--- config.mk ---
export PLATFORM = asap7
export DESIGN_NAME = commit_sequencer
export DESIGN_NICKNAME = d
export VERILOG_FILES = /design/src/rtl/commit_sequencer.sv
export SDC_FILE = /design/constraint.sdc
export NUM_CORES = 1
export LEC_CHECK = 0
export BUFFER_PORTS_ARGS = -buffer_cell BUFx2_ASAP7_75t_R
export CORE_ASPECT_RATIO = 0.75
export CORE_MARGIN = 1
export CORE_UTILIZATION = 49
export CORNER = BC
export CTS_BUF_LIST = BUFx8_ASAP7_75t_R BUFx16f_ASAP7_75t_R
export CTS_CLUSTER_SIZE = 40
export DETAILED_ROUTE_END_ITERATION = 8
export PLACE_DENSITY = 0.84
export SLEW_MARGIN = 20
export SYNTH_ARGS = -nofsm -noshare
export SYNTH_HDL_FRONTEND = slang
export SYNTH_SLANG_ARGS = --single-unit
export TNS_END_PERCENT = 1
--- constraint.sdc ---
# times in ps, capacitances in fF
create_clock -name clk -period 495 [get_ports clk]
set_input_delay 148.5 -clock clk [delete_from_list [all_inputs] [get_ports clk]]
set_output_delay 148.5 -clock clk [all_outputs]
set_load 0.5 [all_outputs]
--- src/rtl/commit_sequencer.sv ---
// Retires branch results strictly in commit_id order onto one registered valid/ready port; 1-cycle latency, stalls heads while the slot is full.
// COMMIT_TIMEOUT_EN adds a stall watchdog (timeout_cycles parameter, timeout_err_o port).
module commit_sequencer #(
  parameter int data_width      = 16,
  parameter int n_branches      = 4,
  parameter int n_blocks        = 256,
  parameter int commit_id_width = 8
`ifdef COMMIT_TIMEOUT_EN
  , parameter int timeout_cycles = 1024
`endif
) (
  input  logic                                   clk,
  input  logic                                   reset,
  input  logic                                   enable_i,
  input  logic                                   clear_i,
  input  logic [n_branches-1:0]                  in_valid_i,
  output logic [n_branches-1:0]                  in_ready_o,
  input  logic [n_branches*commit_id_width-1:0]  in_commit_id_i,
  input  logic [n_branches*$clog2(n_blocks)-1:0] in_block_i,
  input  logic [n_branches*4-1:0]                in_dest_i,
  input  logic [n_branches*data_width-1:0]       in_result_i,
  input  logic [n_branches-1:0]                  in_writes_ext_i,
  input  logic [n_branches-1:0]                  in_commit_flag_i,
  output logic                                   out_valid_o,
  input  logic                                   out_ready_i,
  output logic [$clog2(n_blocks)-1:0]            out_block_o,
  output logic [3:0]                             out_dest_o,
  output logic [data_width-1:0]                  out_result_o,
  output logic                                   out_writes_ext_o,
  output logic                                   out_commit_flag_o,
  output logic [commit_id_width-1:0]             out_commit_id_o,
  output logic [commit_id_width-1:0]             expected_id_o,
  output logic                                   dup_err_o
`ifdef COMMIT_TIMEOUT_EN
  , output logic                                 timeout_err_o
`endif
);

  localparam int NB = n_branches;
  localparam int W  = commit_id_width;
  localparam int BW = $clog2(n_blocks);
  localparam int DW = data_width;
  localparam int GW = (NB > 1) ? $clog2(NB) : 1;

  logic          vld_q, vld_d;
  logic [BW-1:0] blk_q, blk_d;
  logic [3:0]    dst_q, dst_d;
  logic [DW-1:0] res_q, res_d;
  logic          ext_q, ext_d;
  logic          flg_q, flg_d;
  logic [W-1:0]  cid_q, cid_d;
  logic [W-1:0]  exp_q, exp_d;
  logic          dup_q, dup_d;

  logic [NB-1:0] match, grant;
  logic [GW-1:0] gidx;
  logic          dup, slot_free, accept;

  always_comb begin
    match = '0;
    for (int i = 0; i < NB; i++)
      match[i] = in_valid_i[i] && (in_commit_id_i[i*W +: W] == exp_q);
  end

  // Scan high-to-low so the lowest matching branch wins.
  always_comb begin
    grant = '0;
    gidx  = '0;
    for (int i = NB - 1; i >= 0; i--) begin
      if (match[i]) begin
        grant    = '0;
        grant[i] = 1'b1;
        gidx     = GW'(i);
      end
    end
  end

  assign dup        = |(match & (match - NB'(1)));
  assign slot_free  = ~vld_q | out_ready_i;
  assign in_ready_o = (enable_i && slot_free) ? grant : '0;
  assign accept     = |in_ready_o;

  always_comb begin
    vld_d = vld_q;
    blk_d = blk_q;
    dst_d = dst_q;
    res_d = res_q;
    ext_d = ext_q;
    flg_d = flg_q;
    cid_d = cid_q;
    exp_d = exp_q;
    dup_d = dup_q;
    if (enable_i) begin
      if (accept) begin
        vld_d = 1'b1;
        blk_d = in_block_i[int'(gidx)*BW +: BW];
        dst_d = in_dest_i[int'(gidx)*4 +: 4];
        res_d = in_result_i[int'(gidx)*DW +: DW];
        ext_d = in_writes_ext_i[gidx];
        flg_d = in_commit_flag_i[gidx];
        cid_d = in_commit_id_i[int'(gidx)*W +: W];
        exp_d = exp_q + W'(1);
      end else if (vld_q && out_ready_i) begin
        vld_d = 1'b0;
      end
      // Resync only when nothing is in flight on either side.
      if (clear_i && !vld_q && (in_valid_i == '0))
        exp_d = '0;
      if (dup)
        dup_d = 1'b1;
    end
  end

  always_ff @(posedge clk) begin
    if (reset) begin
      vld_q <= 1'b0;
      blk_q <= '0;
      dst_q <= '0;
      res_q <= '0;
      ext_q <= 1'b0;
      flg_q <= 1'b0;
      cid_q <= '0;
      exp_q <= '0;
      dup_q <= 1'b0;
    end else begin
      vld_q <= vld_d;
      blk_q <= blk_d;
      dst_q <= dst_d;
      res_q <= res_d;
      ext_q <= ext_d;
      flg_q <= flg_d;
      cid_q <= cid_d;
      exp_q <= exp_d;
      dup_q <= dup_d;
    end
  end

  assign out_valid_o       = vld_q;
  assign out_block_o       = blk_q;
  assign out_dest_o        = dst_q;
  assign out_result_o      = res_q;
  assign out_writes_ext_o  = ext_q;
  assign out_commit_flag_o = flg_q;
  assign out_commit_id_o   = cid_q;
  assign expected_id_o     = exp_q;
  assign dup_err_o         = dup_q;

`ifdef COMMIT_TIMEOUT_EN
  localparam int TW = $clog2(timeout_cycles + 1);

  logic [TW-1:0] wd_q, wd_d;
  logic          to_q, to_d;

  // Counts cycles where something is waiting but nothing retires; saturates at the limit.
  always_comb begin
    wd_d = wd_q;
    to_d = to_q;
    if (enable_i) begin
      if (accept || (in_valid_i == '0))
        wd_d = '0;
      else if (wd_q != TW'(timeout_cycles))
        wd_d = wd_q + TW'(1);
      if (wd_d == TW'(timeout_cycles))
        to_d = 1'b1;
    end
  end

  always_ff @(posedge clk) begin
    if (reset) begin
      wd_q <= '0;
      to_q <= 1'b0;
    end else begin
      wd_q <= wd_d;
      to_q <= to_d;
    end
  end

  assign timeout_err_o = to_q;
`endif

endmodule

==> results of run 1 <==
[layer usage]
| layer | part of all wire (%) | up-vias |
|---|---|---|
| M1 | - | 2025 |
| M6 | 0 | 0 |
| M2 | 36 | 2740 |
| M7 | 0 | - |
| M4 | 16 | 104 |
| M3 | 41 | 552 |
| M5 | 6.1 | 0 |
[worst max-delay path, cell delays in order]
cell and delay [ps]:
BUFx2 13, XNOR2x1 15, OR4x1 28, OR5x1 46
OR5x1 36, INVx1 7, BUFx2 13
[state kept, by name, indices dropped and copies added (netlist names)]
name	cells
out_result_o	16
expected_id_o	8
out_block_o	8
out_commit_id_o	8
out_dest_o	4
dup_err_o	1
out_commit_flag_o	1
out_valid_o	1
out_writes_ext_o	1
[kinds of logic after synthesis]
| group | count (synthesis) | synth area share, % |
|---|---|---|
| flip-flops | 48 | 25.3 |
| adder cells (fa/ha/maj) | 1 | 0.237 |
| AO/OA/AOI/OAI | 210 | 38.3 |
| buffers and inverters | 96 | 11.4 |
| AND/OR/NAND/NOR | 92 | 15.4 |
| XOR/XNOR | 32 | 9.42 |
[power breakdown]
part / leakage, nW / switching (mW) / internal, mW
Combinational: 39.6 / 0.0237 / 0.0413
Clock: 0.810 / 0.0482 / 0.0471
Sequential: 7.92 / 0.000176 / 0.147
Total: 48.4 / 0.0720 / 0.235
[final cells by class]
cell class,instances,area (um2)
Fill cell,572,38.3
Multi-Input combinational cell,335,35.2
Timing Repair Buffer,218,16.0
Sequential cell,48,14.0
Inverter,54,2.36
Tap cell,66,1.92
Clock buffer,5,0.875
Clock inverter,2,0.102
[how the worst min path moves through the flow]
stage,to,slack (ps),cells after the start
after floorplan,dup_err_o$_SDFFE_PP0P_,45,2
after global placement,dup_err_o$_SDFFE_PP0P_,47,2
after detailed placement,dup_err_o$_SDFFE_PP0P_,46,2
after CTS,dup_err_o$_SDFFE_PP0P_,48,2
after global routing,dup_err_o$_SDFFE_PP0P_,49,2
final,dup_err_o$_SDFFE_PP0P_,48,2
[layout by cell type (no fill, tap or decap), types with 4 or more instances in the layout]
master    synthesis  layout
BUFx3             8       6
XNOR2x1           6       6
OAI21x1           4       4
NOR2x1            4       4
AND2x2           13      13
AO22x1           30      30
OA21x2           50      50
BUFx8             0       5
BUFx2            26     212
XNOR2x2          23      23
DFFHQNx1         48      48
NAND2x1           6       6
AO21x1          100     100
OR4x1             7       7
AND3x1           44      44
INVx1            54      55
AO21x2           20      20
OR3x1             9       9
==> results.txt, run 1 <==
Arrival time worst endpoint: 308 ps
Post-route setup slack: 38.9 ps
Number of global-route vias before repair: 5268
Synth top area cells: DFFHQNx1, AO21x1, OA21x2
Post-CTS setup buffer count: 0
Setup crit start: in_commit_id_i[26]
Top-area cell type share of the netlist area: 25.3%
Achievable Freq: 2.19 GHz
Die Area: 160 um2
Starting density of the core: 50.9%
WL M4: 265 um
Layout area overhead: 27.2%
PortBufs: 212
Post-synth top area cell: DFFHQNx1
Row count: 33
Worst-margin pin slew: 168 ps
Dpl hpwl: 1240 um
Setup TNS: 0 ps
Share of post-route cells with drive strength above 1: 51.7%
Register area share after synthesis: 25.3%
CP startpoint kind: primary input
CP Max Fanout: 5
M3 WL: 677 um
Async SR Flop Fraction: 0%
Congestion Overflow GR: 0
I/O pins: 213
Pre-Repair DR Iteration Count: 3
Post-synthesis cell count: 479
Post-CTS Resized: 0
Final Cycle Share: 92.1%
RSZ-0062 raised after global routing: no
M4 Usage GRT: 5.92%
Antenna cells: 0
Max transition margin: 47.6%
Placed cell area: 69.5 um2
CTS buffer count: 5
Outcome: complete, no violations
Die width: 14.3 um
CTS tree: done
Pwr Total: 307 uW
PD cells: 4360 nW/um2
Yosys warnings: 1
Final setup viols: 0
Critical Path End Type: primary output
M2 WL: 594 um
Post-place setup slack: 40.5 ps
Latest clock arrival within the worst-skew pair: 37 ps
Clk sink count: 48
Max VDD drop: 1.34 mV
Die Height: 11.2 um
Root Buffer: BUFx8
Final Instance Area: 70.5 um2
Leakage: 48.4 nW
Critical Path RT: 347 ps
Most common cell in the synthesized netlist: AO21x1
Final cell count without fillers: 728
#FFs+latches synth: 48
Count of cell types in the netlist: 31
Global-route wire length before repair: 2550 um
Final min period: 456 ps
Avg Inst Size Synth: 0.116 um2
Gpl congestion: 0.598
DR vias: 5421
Most instantiated cells after synthesis: AO21x1, INVx1, OA21x2, DFFHQNx1, AND3x1
Crit path to: in_ready_o[3]
Routed vias/inst: 7.45
Min-Delay Path Class: register to register
Hold Vio Cnt, Final: 0
Synthesized area: 55.4 um2
Reg-to-reg slack, setup: 164 ps
M2 usage: 27.7%
Hold path startpoint: dup_err_o$_SDFFE_PP0P_
Largest net degree at the start of global routing: 78
H-tree depth: 2
DRC viols: 0
DR WL/cell: 2.25 um
Initial DRC Count: 144
Placed cells: 721
Hold_buf cts: 0
Reg2reg start: expected_id_o[0]$_SDFFE_PP0P_
CTS max path bufs: 2
R2R cell count: 8
Crit Path Category: primary input to primary output
Post-route ant nets: 0
Final Slew Violations: 0
Hold Slack: 48.1 ps
Number of max-cap violations: 0
Clock-pin slew on the worst setup and hold paths: 14 ps
R2r endpoint: out_commit_id_o[3]$_SDFFE_PP0P_
M3 Use GR: 22.3%
Setup Skew: 2.33 ps
Final WL: 1640 um
Tot GR Track Use: 12.2%
Main flop type after synthesis: DFFHQNx1
Final Net Count: 823
Synthesized net count: 640
Share of the core filled with cells: 64.8%
Core area: 109 um2
Top Usage Layer GRT: M2
No activity file was read; power rests on OpenSTA's default activity.
==> run 2, diff against run 1 <==
Settings changed: CELL_PAD_IN_SITES_DETAIL_PLACEMENT set to 0, CELL_PAD_IN_SITES_GLOBAL_PLACEMENT set to 1, CORE_UTILIZATION 49 to 35, PLACE_DENSITY 0.84 to unset, PLACE_DENSITY_LB_ADDON set to 0.1.
==> run 2 against run 1 <==
  * Die area is 33% higher
  * Sequential share of layout area is 0.20 points lower
  * Via count down 1.9%
  * Non-clock buffer count did not move
  * Largest power group unchanged
  * Fmax down 0.29%
  * Cell count is 2.1% higher
  * Hold slack worse by 0.23 ps
  * Clock-buffer cell count up 2
==> results.txt, run 2 (synthesis gave the netlist of run 1 again) <==
Outcome: complete, no violations
Starting density of the core: 35.4%
I/O pins: 213
Min-Delay Path Class: register to register
Placed cells: 735
Max transition margin: 64.4%
Congestion Overflow GR: 0
Post-CTS setup buffer count: 0
Routed vias/inst: 7.15
Final Net Count: 823
Comb pwr share: 19.8%
DR vias: 5316
Hold Slack: 47.9 ps
Pre-Repair DR Iteration Count: 4
Gpl congestion: 0.548
Leakage: 48.7 nW
Antenna cells: 0
Root Buffer: BUFx8
Max VDD drop: 1.59 mV
Worst-margin pin slew: 114 ps
CTS tree: done
Hold Vio Cnt, Final: 0
Hold Crit Depth: 2
DR WL/cell: 2.36 um
Setup crit start: in_commit_id_i[31]
Dpl hpwl: 1300 um
Final setup viols: 0
Final WL: 1750 um
Global-route wire length before repair: 2590 um
Critical Path RT: 347 ps
Setup Skew: 2.21 ps
Crit-path leading delay family: simple AND/OR/NAND/NOR gates
WP depth: 7
Latest clock arrival within the worst-skew pair: 38 ps
Layout area overhead: 28.5%
DRC viols: 0
Post-place setup slack: 38.8 ps
Clock power share: 35.5%
Clk sink count: 48
Post-CTS Resized: 0
Clock-pin slew on the worst setup and hold paths: 14 ps
Critical Path, Cell by Cell: BUFx2 > XNOR2x1 > OR4x1 > OR5x1 > OR5x1 > INVx1 > BUFx2
CP startpoint kind: primary input
Arrival time worst endpoint: 309 ps
Share of post-route cells with drive strength above 1: 51.9%
Hold_buf cts: 0
Post-route setup slack: 37.5 ps
CTS max path bufs: 2
Die Height: 12.9 um
Post-route ant nets: 0
Share of the core filled with cells: 45.6%
Tot GR Track Use: 9.67%
Final cell count without fillers: 743
H-tree depth: 2
Placed cell area: 69.9 um2
Fillers: 902
Setup TNS: 0 ps
CP Max Fanout: 5
Most common cell after layout, fill and taps aside: BUFx2
Pwr Total: 328 uW
PD cells: 4610 nW/um2
Hold path startpoint: dup_err_o$_SDFFE_PP0P_
Critical Path End Type: primary output
Reg power frac: 44.7%
Psw: 75.4 uW
CP peak stage delay: 46 ps
Final Instance Area: 71.2 um2
Slowest CP cell: OR5x1
Row count: 40
Die width: 16.5 um
Commonest cells after routing, fill and taps aside: BUFx2, AO21x1, INVx1
Final min period: 457 ps
Reg2reg start: expected_id_o[0]$_SDFFE_PP0P_
RSZ-0062 raised after global routing: no
Number of max-cap violations: 0
Number of global-route vias before repair: 5192
Core area: 156 um2
Final Cycle Share: 92.4%
PortBufs: 212
Sw Ratio: 22.9%
Int Pwr: 253 uW
CTS buffer count: 5
Largest net degree at the start of global routing: 47
Largest register FFs: 16
Achievable Freq: 2.19 GHz
Final Slew Violations: 0
Die Area: 213 um2
CP Buf/Inv Count: 3
R2R cell count: 8
Initial DRC Count: 71
Crit Path Category: primary input to primary output
-- run 2: tightest hold or removal path, cell delays in order (launching register included) --
cell and delay (ps):
DFFHQNx1 35, INVx1 8, OA21x2 16
-- run 2: path summary, 6_finish.rpt --
| check | endpoint | slack, ps |
|---|---|---|
| worst max-delay path | in_ready_o[3] | 38 |
| worst min-delay path | dup_err_o$_SDFFE_PP0P_ | 48 |
| worst max register to register | out_dest_o[3]$_SDFFE_PP0P_ | 183 |
| worst min register to register | dup_err_o$_SDFFE_PP0P_ | 48 |
-- run 2: layout make-up --
type / instances / area (um2) / area share [%]
Multi-Input combinational cell: 335 / 35.2 / 49.5
Inverter: 54 / 2.36 / 3.32
Clock buffer: 7 / 1.22 / 1.72
Tap cell: 80 / 2.33 / 3.28
Clock inverter: 1 / 0.0729 / 0.102
Timing Repair Buffer: 218 / 16.0 / 22.4
Sequential cell: 48 / 14.0 / 19.7
-- run 2: routing by layer --
layer  GRT usage, %  routed length (um)
M7                0                   0
M6                0                   0
M5             3.44                  97
M4             4.89                 253
M3             17.0                 709
M2             22.4                 691
-- run 2: power groups by stage --
stage	Sequential, mW	Clock, mW	Combinational, mW
after detailed placement	0.152	0	0.0651
after global routing	0.147	0.124	0.0678
after global placement	0.152	0	0.0647
final	0.147	0.116	0.0650
after floorplan	0.152	0	0.0311
after CTS	0.147	0.118	0.0653
==> run 3, diff against run 2 <==
Settings changed: CORE_UTILIZATION 35 to 32.
Clock period 495 ps to 410 ps, I/O delays scaled along.
==> run 3 against run 2 <==
  * First-iteration DRC count rose by 13%
  * Clock power rose by 11%
  * Clock skew rose by 0.32 ps
  * Critical path depth did not move
  * Worst setup slack got worse by 23 ps
  * Clock-buffer cell count fell by 1
  * Critical endpoint unchanged
  * Flip-flop and latch count did not move
==> results.txt, run 3 (synthesis gave the netlist of run 1 again) <==
Outcome: complete, no violations
Setup Skew: 2.53 ps
Worst-margin pin slew: 120 ps
Tot GR Track Use: 9.23%
CTS max path bufs: 2
Share of post-route cells with drive strength above 1: 51.9%
CTS buffer count: 5
Max VDD drop: 1.56 mV
Global-route wire length before repair: 2680 um
Post-place setup slack: 15.5 ps
Final Net Count: 828
Reg-to-reg slack, setup: 95 ps
Final min period: 395 ps
Gpl congestion: 0.545
Pre-Repair DR Iteration Count: 4
Endpoint, Worst Hold: dup_err_o$_SDFFE_PP0P_
Routed vias/inst: 7.13
Die Area: 230 um2
Root Buffer: BUFx8
Hold_buf cts: 0
FF/Latch Area: 14.0 um2
Number of global-route vias before repair: 5080
Setup TNS: 0 ps
CP startpoint kind: primary input
DRC viols: 0
WL M4: 228 um
R2r endpoint: out_result_o[14]$_SDFFE_PP0P_
M3 WL: 676 um
Final cell count without fillers: 750
Placed cells: 742
Hold path startpoint: dup_err_o$_SDFFE_PP0P_
Number of max-cap violations: 0
Critical Path End Type: primary output
Post-route setup slack: 14.7 ps
Layout area overhead: 29.2%
Core area: 167 um2
Hold Vio Cnt, Final: 0
I/O pins: 213
Final Slew Violations: 0
Leakage: 49.2 nW
CTS tree: done
Congestion Overflow GR: 0
Fillers: 963
R2R cell count: 9
RSZ-0062 raised after global routing: no
Post-CTS setup buffer count: 0
Most common cell after layout, fill and taps aside: BUFx2
PD cells: 5380 nW/um2
Die Height: 13.4 um
PortBufs: 212
Starting density of the core: 33.1%
Footprint of the multi-input gates: 35.2 um2
DR vias: 5349
Arrival time worst endpoint: 272 ps
Largest net degree at the start of global routing: 43
Dpl hpwl: 1350 um
Row count: 41
Max transition margin: 62.4%
Final Cycle Share: 96.4%
Post-CTS Resized: 0
Share of the core filled with cells: 42.8%
Initial DRC Count: 80
Final WL: 1810 um
Min-Delay Path Class: register to register
Commonest cells after routing, fill and taps aside: BUFx2, AO21x1, INVx1
Achievable Freq: 2.53 GHz
Post-route ant nets: 0
Final setup viols: 0
Clk sink count: 48
H-tree depth: 2
Die width: 17.2 um
Largest register FFs: 16
Clock-pin slew on the worst setup and hold paths: 14 ps
Crit Path Category: primary input to primary output
CP Max Fanout: 2
Latest clock arrival within the worst-skew pair: 39 ps
M2 WL: 771 um
Hold Crit Depth: 2
Critical Path RT: 287 ps
DR WL/cell: 2.41 um
Reg2reg start: expected_id_o[0]$_SDFFE_PP0P_
Antenna cells: 0
-- run 3: layer usage --
metal  vias to the layer above  track usage (%)  share of wire, %
M2                        2754             22.4                43
M5                           0             4.43               7.3
M1                        2035                -                 -
M4                         120             4.48                13
M7                           -                0                 0
M6                           0                0                 0
M3                         440             14.6                37
-- run 3: cell type report --
type,count,share of cell area [%]
clock inverters,2,0.122
well taps,82,3.34
multi-input cells,335,49.2
inverters,54,3.30
clock buffers,6,1.47
flip-flops and latches,48,19.6
repair buffers,223,23.0
-- run 3: through the flow --
step / power (mW) / hold slack, ps / area (um2)
after floorplan: 0.221 / 45.4 / 55.4
after global placement: 0.262 / 47.2 / 70.5
after detailed placement: 0.262 / 47.6 / 70.5
after CTS: 0.388 / 47.9 / 71.6
after global routing: 0.396 / 49.1 / 71.6
final: 0.385 / 48.2 / 71.6
-- run 3: how the worst max path moves through the flow --
stage                            start       endpoint  cells after the start
floorplan            in_commit_id_i[0]  in_ready_o[3]                      7
global placement    in_commit_id_i[31]  in_ready_o[3]                      7
detailed placement  in_commit_id_i[26]  in_ready_o[3]                      7
CTS                 in_commit_id_i[26]  in_ready_o[3]                      7
global route        in_commit_id_i[26]  in_ready_o[3]                      7
finish              in_commit_id_i[26]  in_ready_o[3]                      7
-- run 3: worst max-delay path, cell delays in order --
cell	delay, ps
BUFx2	13
XNOR2x1	14
OR4x1	31
OR5x1	36
OR5x1	34
INVx1	7
BUFx2	13
-- run 3: where the power goes --
group | internal, mW | switching (mW) | total [mW]
Clock | 0.0675 | 0.0612 | 0.129
Sequential | 0.177 | 0.000212 | 0.177
Combinational | 0.0501 | 0.0288 | 0.0789
Total | 0.295 | 0.0902 | 0.385
